File: config.mk
export PLATFORM = ihp-sg13g2
export DESIGN_NAME = cpu_step_core_flat
export DESIGN_NICKNAME = d
export VERILOG_FILES = /design/src/rtl/cpu_step_core_if.sv /design/src/rtl/cpu_step_core.sv /design/src/flat_wrapper.sv
export SDC_FILE = /design/constraint.sdc
export NUM_CORES = 1
export LEC_CHECK = 0
export BUFFER_PORTS_ARGS = -buffer_cell sg13g2_buf_2
export CAP_MARGIN = 20
export CORE_MARGIN = 20
export CORE_UTILIZATION = 55
export DETAILED_ROUTE_END_ITERATION = 10
export GPL_ROUTABILITY_DRIVEN = 0
export HOLD_SLACK_MARGIN = 0.02
export PLACE_DENSITY = 0.79
export SYNTH_ARGS = -nofsm -noshare
export SYNTH_HDL_FRONTEND = slang
export SYNTH_SLANG_ARGS = --single-unit
File: constraint.sdc
create_clock -name clk -period 3.9 [get_ports clk]
set_input_delay 0.975 -clock clk [delete_from_list [all_inputs] [get_ports clk]]
set_output_delay 0.975 -clock clk [all_outputs]
set_load 0.005 [all_outputs]
File: src/rtl/cpu_step_core_if.sv
// Debug-panel bus between the front-panel controller (master) and cpu_step_core (slave).
// Optional macro CPU_FREE_RUN_EN adds the run request line.
interface cpu_step_core_if;
   localparam int unsigned IW = 16;
   localparam int unsigned AW = 8;
   localparam int unsigned RW = 40;

   logic          start;
   logic [IW-1:0] im_data;
   logic [AW-1:0] im_addr;
   logic [AW-1:0] pc;
   logic [IW-1:0] ir;
   logic [RW-1:0] rf_data;
   logic          busy;
   logic          halted;
`ifdef CPU_FREE_RUN_EN
   logic          run;

   modport master (output start, output run, output im_data,
                   input im_addr, input pc, input ir, input rf_data, input busy, input halted);
   modport slave  (input start, input run, input im_data,
                   output im_addr, output pc, output ir, output rf_data, output busy, output halted);
`else
   modport master (output start, output im_data,
                   input im_addr, input pc, input ir, input rf_data, input busy, input halted);
   modport slave  (input start, input im_data,
                   output im_addr, output pc, output ir, output rf_data, output busy, output halted);
`endif
endinterface

File: src/rtl/cpu_step_core.sv
// Single-step CPU core: one start pulse runs FETCH/DECODE/EXEC/WB for one instruction.
// Optional macro CPU_FREE_RUN_EN: while run=1, WB chains straight into the next FETCH.
module cpu_step_core #(
   parameter logic [7:0] RST_PC = 8'h00
) (
   input logic            clk,
   input logic            rst,
   cpu_step_core_if.slave bus
);
   localparam int unsigned DW   = 8;
   localparam int unsigned IW   = 16;
   localparam int unsigned NREG = 5;

   localparam logic [3:0] OP_LDI = 4'h1;
   localparam logic [3:0] OP_ADD = 4'h2;
   localparam logic [3:0] OP_SUB = 4'h3;
   localparam logic [3:0] OP_AND = 4'h4;
   localparam logic [3:0] OP_OR  = 4'h5;
   localparam logic [3:0] OP_JMP = 4'h6;
   localparam logic [3:0] OP_JZ  = 4'h7;
   localparam logic [3:0] OP_HLT = 4'hF;

   typedef enum logic [2:0] {
      S_IDLE, S_FETCH, S_DECODE, S_EXEC, S_WB, S_HALT
   } state_e;

   state_e                   state_q, state_d;
   logic [DW-1:0]            pc_q, pc_d;
   logic [IW-1:0]            ir_q, ir_d;
   logic [NREG-1:0][DW-1:0]  rf_q, rf_d;
   logic [DW-1:0]            a_q, a_d, b_q, b_d, imm_q, imm_d;
   logic [DW-1:0]            res_q, res_d, npc_q, npc_d;
   logic                     busy_q, busy_d, halted_q, halted_d;
   logic                     run_c;

   logic [3:0] op;
   logic [2:0] rd, rs, rt;
   assign op = ir_q[15:12];
   assign rd = ir_q[11:9];
   assign rs = ir_q[8:6];
   assign rt = ir_q[5:3];

`ifdef CPU_FREE_RUN_EN
   assign run_c = bus.run;
`else
   assign run_c = 1'b0;
`endif

   // Register read with R5..R7 reading as zero.
   function automatic logic [DW-1:0] rd_reg(input logic [NREG-1:0][DW-1:0] rf,
                                             input logic [2:0] idx);
      logic [DW-1:0] v;
      v = '0;
      for (int i = 0; i < int'(NREG); i++)
         if (idx == 3'(i)) v = rf[i];
      return v;
   endfunction

   always_ff @(posedge clk or posedge rst) begin
      if (rst) begin
         state_q  <= S_IDLE;
         pc_q     <= RST_PC;
         ir_q     <= '0;
         rf_q     <= '0;
         a_q      <= '0;
         b_q      <= '0;
         imm_q    <= '0;
         res_q    <= '0;
         npc_q    <= '0;
         busy_q   <= 1'b0;
         halted_q <= 1'b0;
      end else begin
         state_q  <= state_d;
         pc_q     <= pc_d;
         ir_q     <= ir_d;
         rf_q     <= rf_d;
         a_q      <= a_d;
         b_q      <= b_d;
         imm_q    <= imm_d;
         res_q    <= res_d;
         npc_q    <= npc_d;
         busy_q   <= busy_d;
         halted_q <= halted_d;
      end
   end

   always_comb begin
      state_d = state_q;
      pc_d    = pc_q;
      ir_d    = ir_q;
      rf_d    = rf_q;
      a_d     = a_q;
      b_d     = b_q;
      imm_d   = imm_q;
      res_d   = res_q;
      npc_d   = npc_q;
      case (state_q)
         S_IDLE:  if (bus.start) state_d = S_FETCH;
         S_FETCH: begin
            ir_d    = bus.im_data;
            state_d = S_DECODE;
         end
         S_DECODE: begin
            // JZ tests R[rd], so operand A comes from the rd field for it.
            a_d     = (op == OP_JZ) ? rd_reg(rf_q, rd) : rd_reg(rf_q, rs);
            b_d     = rd_reg(rf_q, rt);
            imm_d   = ir_q[7:0];
            state_d = S_EXEC;
         end
         S_EXEC: begin
            res_d = '0;
            npc_d = pc_q + 8'd1;
            case (op)
               OP_LDI:  res_d = imm_q;
               OP_ADD:  res_d = a_q + b_q;
               OP_SUB:  res_d = a_q - b_q;
               OP_AND:  res_d = a_q & b_q;
               OP_OR:   res_d = a_q | b_q;
               OP_JMP:  npc_d = imm_q;
               OP_JZ:   if (a_q == '0) npc_d = imm_q;
               OP_HLT:  npc_d = pc_q;
               default: ;
            endcase
            state_d = S_WB;
         end
         S_WB: begin
            pc_d = npc_q;
            if (op >= OP_LDI && op <= OP_OR)
               for (int i = 0; i < int'(NREG); i++)
                  if (rd == 3'(i)) rf_d[i] = res_q;
            if (op == OP_HLT)  state_d = S_HALT;
            else if (run_c)    state_d = S_FETCH;
            else               state_d = S_IDLE;
         end
         S_HALT:  ;
         default: state_d = S_IDLE;
      endcase
      busy_d   = (state_d == S_FETCH) || (state_d == S_DECODE) ||
                 (state_d == S_EXEC)  || (state_d == S_WB);
      halted_d = (state_d == S_HALT);
   end

   assign bus.im_addr = pc_q;
   assign bus.pc      = pc_q;
   assign bus.ir      = ir_q;
   assign bus.rf_data = rf_q;
   assign bus.busy    = busy_q;
   assign bus.halted  = halted_q;
endmodule

File: src/flat_wrapper.sv
// flat-port wrapper written by rule: the top's interface ports become plain ports
module cpu_step_core_flat 
#(
   parameter logic [7:0] RST_PC = 8'h00
)
  (clk, rst, bus_start, bus_im_data, bus_im_addr, bus_pc, bus_ir, bus_rf_data, bus_busy, bus_halted);
  cpu_step_core_if bus_i ();
  input logic clk;
  input logic rst;
  input wire logic [$bits(bus_i.start)-1:0] bus_start;
  input wire logic [$bits(bus_i.im_data)-1:0] bus_im_data;
  output wire logic [$bits(bus_i.im_addr)-1:0] bus_im_addr;
  output wire logic [$bits(bus_i.pc)-1:0] bus_pc;
  output wire logic [$bits(bus_i.ir)-1:0] bus_ir;
  output wire logic [$bits(bus_i.rf_data)-1:0] bus_rf_data;
  output wire logic [$bits(bus_i.busy)-1:0] bus_busy;
  output wire logic [$bits(bus_i.halted)-1:0] bus_halted;
  assign bus_i.start = bus_start;
  assign bus_i.im_data = bus_im_data;
  assign bus_im_addr = bus_i.im_addr;
  assign bus_pc = bus_i.pc;
  assign bus_ir = bus_i.ir;
  assign bus_rf_data = bus_i.rf_data;
  assign bus_busy = bus_i.busy;
  assign bus_halted = bus_i.halted;
  cpu_step_core #(.RST_PC(RST_PC)) u_core (.clk(clk), .rst(rst), .bus(bus_i));
endmodule
==> metrics <==
TAP cells 0; P per Cell Area 380 nW/um2; cell family with most CP delay simple AND/OR/NAND/NOR gates; vias in the first global route 5542; Worst Setup SP u_core.state_q[2]$_DFF_PP0_; H-tree levels 4; leading area contributor after synthesis dfrbpq_1; Reg power frac 0.470; TritonCTS clock tree done; sw power 1.53 mW; IO buf count 92; cell count after synthesis 666; Syn Area/Cell 17.5 um2; fin nets 797; Worst-Skew Late Latency 0.30 ns; maximum VDD drop 7.63 mV; largest net degree at the start of global routing 17; Seq/Total Area, Yosys 0.457; Final Max Tran Viols 0; Crit. End Element flop; Final Cell Area 13200 um2; CP Buf/Inv Count 1; CP Depth 7; P_int 3.46 mW; FF-to-FF path depth 7; cts repair resizes 0; DRT Pass-1 Iters 5; number of synthesized register bits 109; Hold-fix buffers, CTS 0; Clock Pin Slew Worst Setup and Hold Paths 0.03 ns; mapped cell area 11700 um2; Initial Utilization 0.574; Cells after DPL 759; Critical Path Max Stage Delay 0.46 ns; FMAX 0.513 GHz; Detailed Route WL 26200 um; Static Leak 533 nW; Tmin final 1.95 ns; die area 34500 um2; placed cell area 12400 um2; Hold WS 0.289 ns; # diodes 0; max-cap violation count 0; leading post-synthesis cells by cell area dfrbpq_1 46%, mux2_1 16%, o21ai_1 4.7%; chip height 186 um; area delta synth->final 12.6%; Top FF cell, synth dfrbpq_1; Setup CP Type reg -> reg; ANT nets after route 0; startpoint class of the critical path flop; Synth top area share 0.457; status finished, violations left; YS warnings 1; crit share post-route 0.499; slew margin rel. 0.734; FF-to-FF End u_core.bus.rf_data[11]$_DFFE_PP0P_; cts bufs inserted 17; endpoints failing hold 0; failing checks fanout limit; Congestion Overflow GR 0; initial antenna violation count 0; worst reg2reg setup slack 1.95 ns; Pwr Total 4.99 mW; vias per cell 7.14; setup tns final 0 ns; GRT Overall Usage 0.103; Fillers 986; Mapped Nets 685; via count 5560; CP endpoint u_core.bus.rf_data[11]$_DFFE_PP0P_; Setup violations, final 0; core area 20300 um2; share of cells above drive strength 1 0.151; clk buf depth 2; Netlist cell types 36; worst-path cell chain nor2b_1, and2_1, inv_1, nor4_1, nand2b_1, nor2b_1, mux2_1; final std cells w/o fill 779; CTS root buf buf_8; most used cell, CP nor2b_1; worst flop-to-flop path startpoint u_core.state_q[2]$_DFF_PP0_; drc violations 0; Net Sw Frac 0.307; max-fanout violation count 1; Worst Max-Slew Pin Slew 0.668 ns; I/O pins 93; Post-CTS Setup Inserts 0; Routed WL per cell 33.6 um; critical path data required time 4.08 ns; WP data arrival 2.13 ns; 1st-iter DRT viols 451; Cell Rows 37; Die W 186 um; Slowest cell on crit path nor2b_1; clock share of power 0.187; DP HPWL 20500 um; Hold Crit Class reg -> reg; crit-path max FO 8; first-pass GRT wire length 40300 um; RSZ-0062 raised after global routing no; Final Skew 0.0137 ns; Comb pwr share 0.343; CTS Sinks 109
cell usage after synthesis (9+ instances only):
| cell | count |
|---|---|
| dfrbpq_1 | 109 |
| mux2_1 | 101 |
| o21ai_1 | 60 |
| nand2_1 | 47 |
| a22oi_1 | 42 |
| buf_1 | 42 |
| nor2_1 | 40 |
| a21oi_1 | 27 |
| nand3_1 | 19 |
| nor2b_1 | 19 |
| inv_1 | 17 |
| xnor2_1 | 16 |
| nand2b_1 | 14 |
| nor3_1 | 14 |
| a221oi_1 | 13 |
| or2_1 | 11 |
| a21o_1 | 9 |
| and2_1 | 9 |
how the worst min path moves through the flow:
| stage | to | startpoint | cells past startpoint |
|---|---|---|---|
| after global placement | u_core.bus.im_addr[4]$_DFFE_PP0P_ | u_core.npc_q[4]$_DFFE_PP0P_ | 2 |
| after floorplan | u_core.bus.im_addr[4]$_DFFE_PP0P_ | u_core.npc_q[4]$_DFFE_PP0P_ | 2 |
| after CTS | u_core.bus.im_addr[4]$_DFFE_PP0P_ | u_core.npc_q[4]$_DFFE_PP0P_ | 2 |
| final | u_core.bus.im_addr[4]$_DFFE_PP0P_ | u_core.npc_q[4]$_DFFE_PP0P_ | 2 |
| after detailed placement | u_core.bus.im_addr[4]$_DFFE_PP0P_ | u_core.npc_q[4]$_DFFE_PP0P_ | 2 |
| after global routing | u_core.state_q[0]$_DFF_PP0_ | u_core.state_q[2]$_DFF_PP0_ | 1 |
routing by layer:
layer   global-route usage  vias up  wire length (um)
Metal1                   -     2686                 -
Metal3               0.163      285             11700
Metal4             0.00158        8              1460
Metal5                   0        -                27
Metal2               0.260     2581             13000
kinds of logic (layout without fill, tap and decap cells):
family                 count (synthesis)  after routing  synth area share
AO/OA/AOI/OAI                        152            152             0.134
XOR/XNOR                              22             22            0.0274
buffers and inverters                 78            191            0.0570
flip-flops                           109            109             0.457
multiplexers                         107            107             0.177
AND/OR/NAND/NOR                      198            198             0.148
power groups by stage:
stage	clock network (mW)	logic (mW)	registers, mW
2_1_floorplan	0	1.29	2.21
3_3_place_gp	0	1.62	2.35
3_5_place_dp	0	1.67	2.36
4_1_cts	0.938	1.69	2.35
5_1_grt	0.976	1.85	2.39
6_report	0.935	1.71	2.35
cell usage in the layout, fill, tap and decap left out, types with 9 or more instances in the layout:
master / synthesis / routed
nand3_1: 19 / 19
xnor2_1: 16 / 16
nand2_1: 47 / 47
nor3_1: 14 / 14
buf_2: 8 / 92
dfrbpq_1: 109 / 109
and2_1: 9 / 9
a21oi_1: 27 / 27
nor2b_1: 19 / 19
nand2b_1: 14 / 14
a21o_1: 9 / 9
nor2_1: 40 / 40
a22oi_1: 42 / 42
buf_1: 42 / 62
or2_1: 11 / 11
inv_1: 17 / 20
mux2_1: 101 / 101
buf_16: 0 / 16
a221oi_1: 13 / 13
o21ai_1: 60 / 60
final cells by class:
class,count,area [um2],area share
multi-input cells,479,5670,0.431
flip-flops and latches,109,5340,0.406
repair buffers,154,1280,0.0977
clock buffers,17,749,0.0570
inverters,17,92.5,0.00704
clock inverters,3,16.3,0.00124
registers in the layout, summed over array words and instances, names as in the netlist:
register,cells
u_core.bus.halted,1
u_core.imm_q,8
u_core.npc_q,8
u_core.bus.rf_data,40
u_core.bus.ir,16
u_core.res_q,8
u_core.a_q,8
u_core.state_q,3
u_core.bus.busy,1
u_core.bus.im_addr,8
u_core.b_q,8
worst reg2reg max path, delay by kind of cell (launching register included):
| kind | cells | stage delay (ns) |
|---|---|---|
| buffers and inverters | 1 | 0.07 |
| flip-flops | 1 | 0.22 |
| multiplexers | 1 | 0.26 |
| AND/OR/NAND/NOR | 5 | 1.29 |
through the flow:
| step | utilization | setup slack [ns] |
|---|---|---|
| after detailed placement | 0.609 | 1.76 |
| after global routing | 0.647 | 1.75 |
| final | 0.647 | 1.95 |
| after global placement | 0.609 | 1.83 |
| after CTS | 0.647 | 1.89 |
| after floorplan | - | 0.845 |
Power figures use the tool's default switching activity.
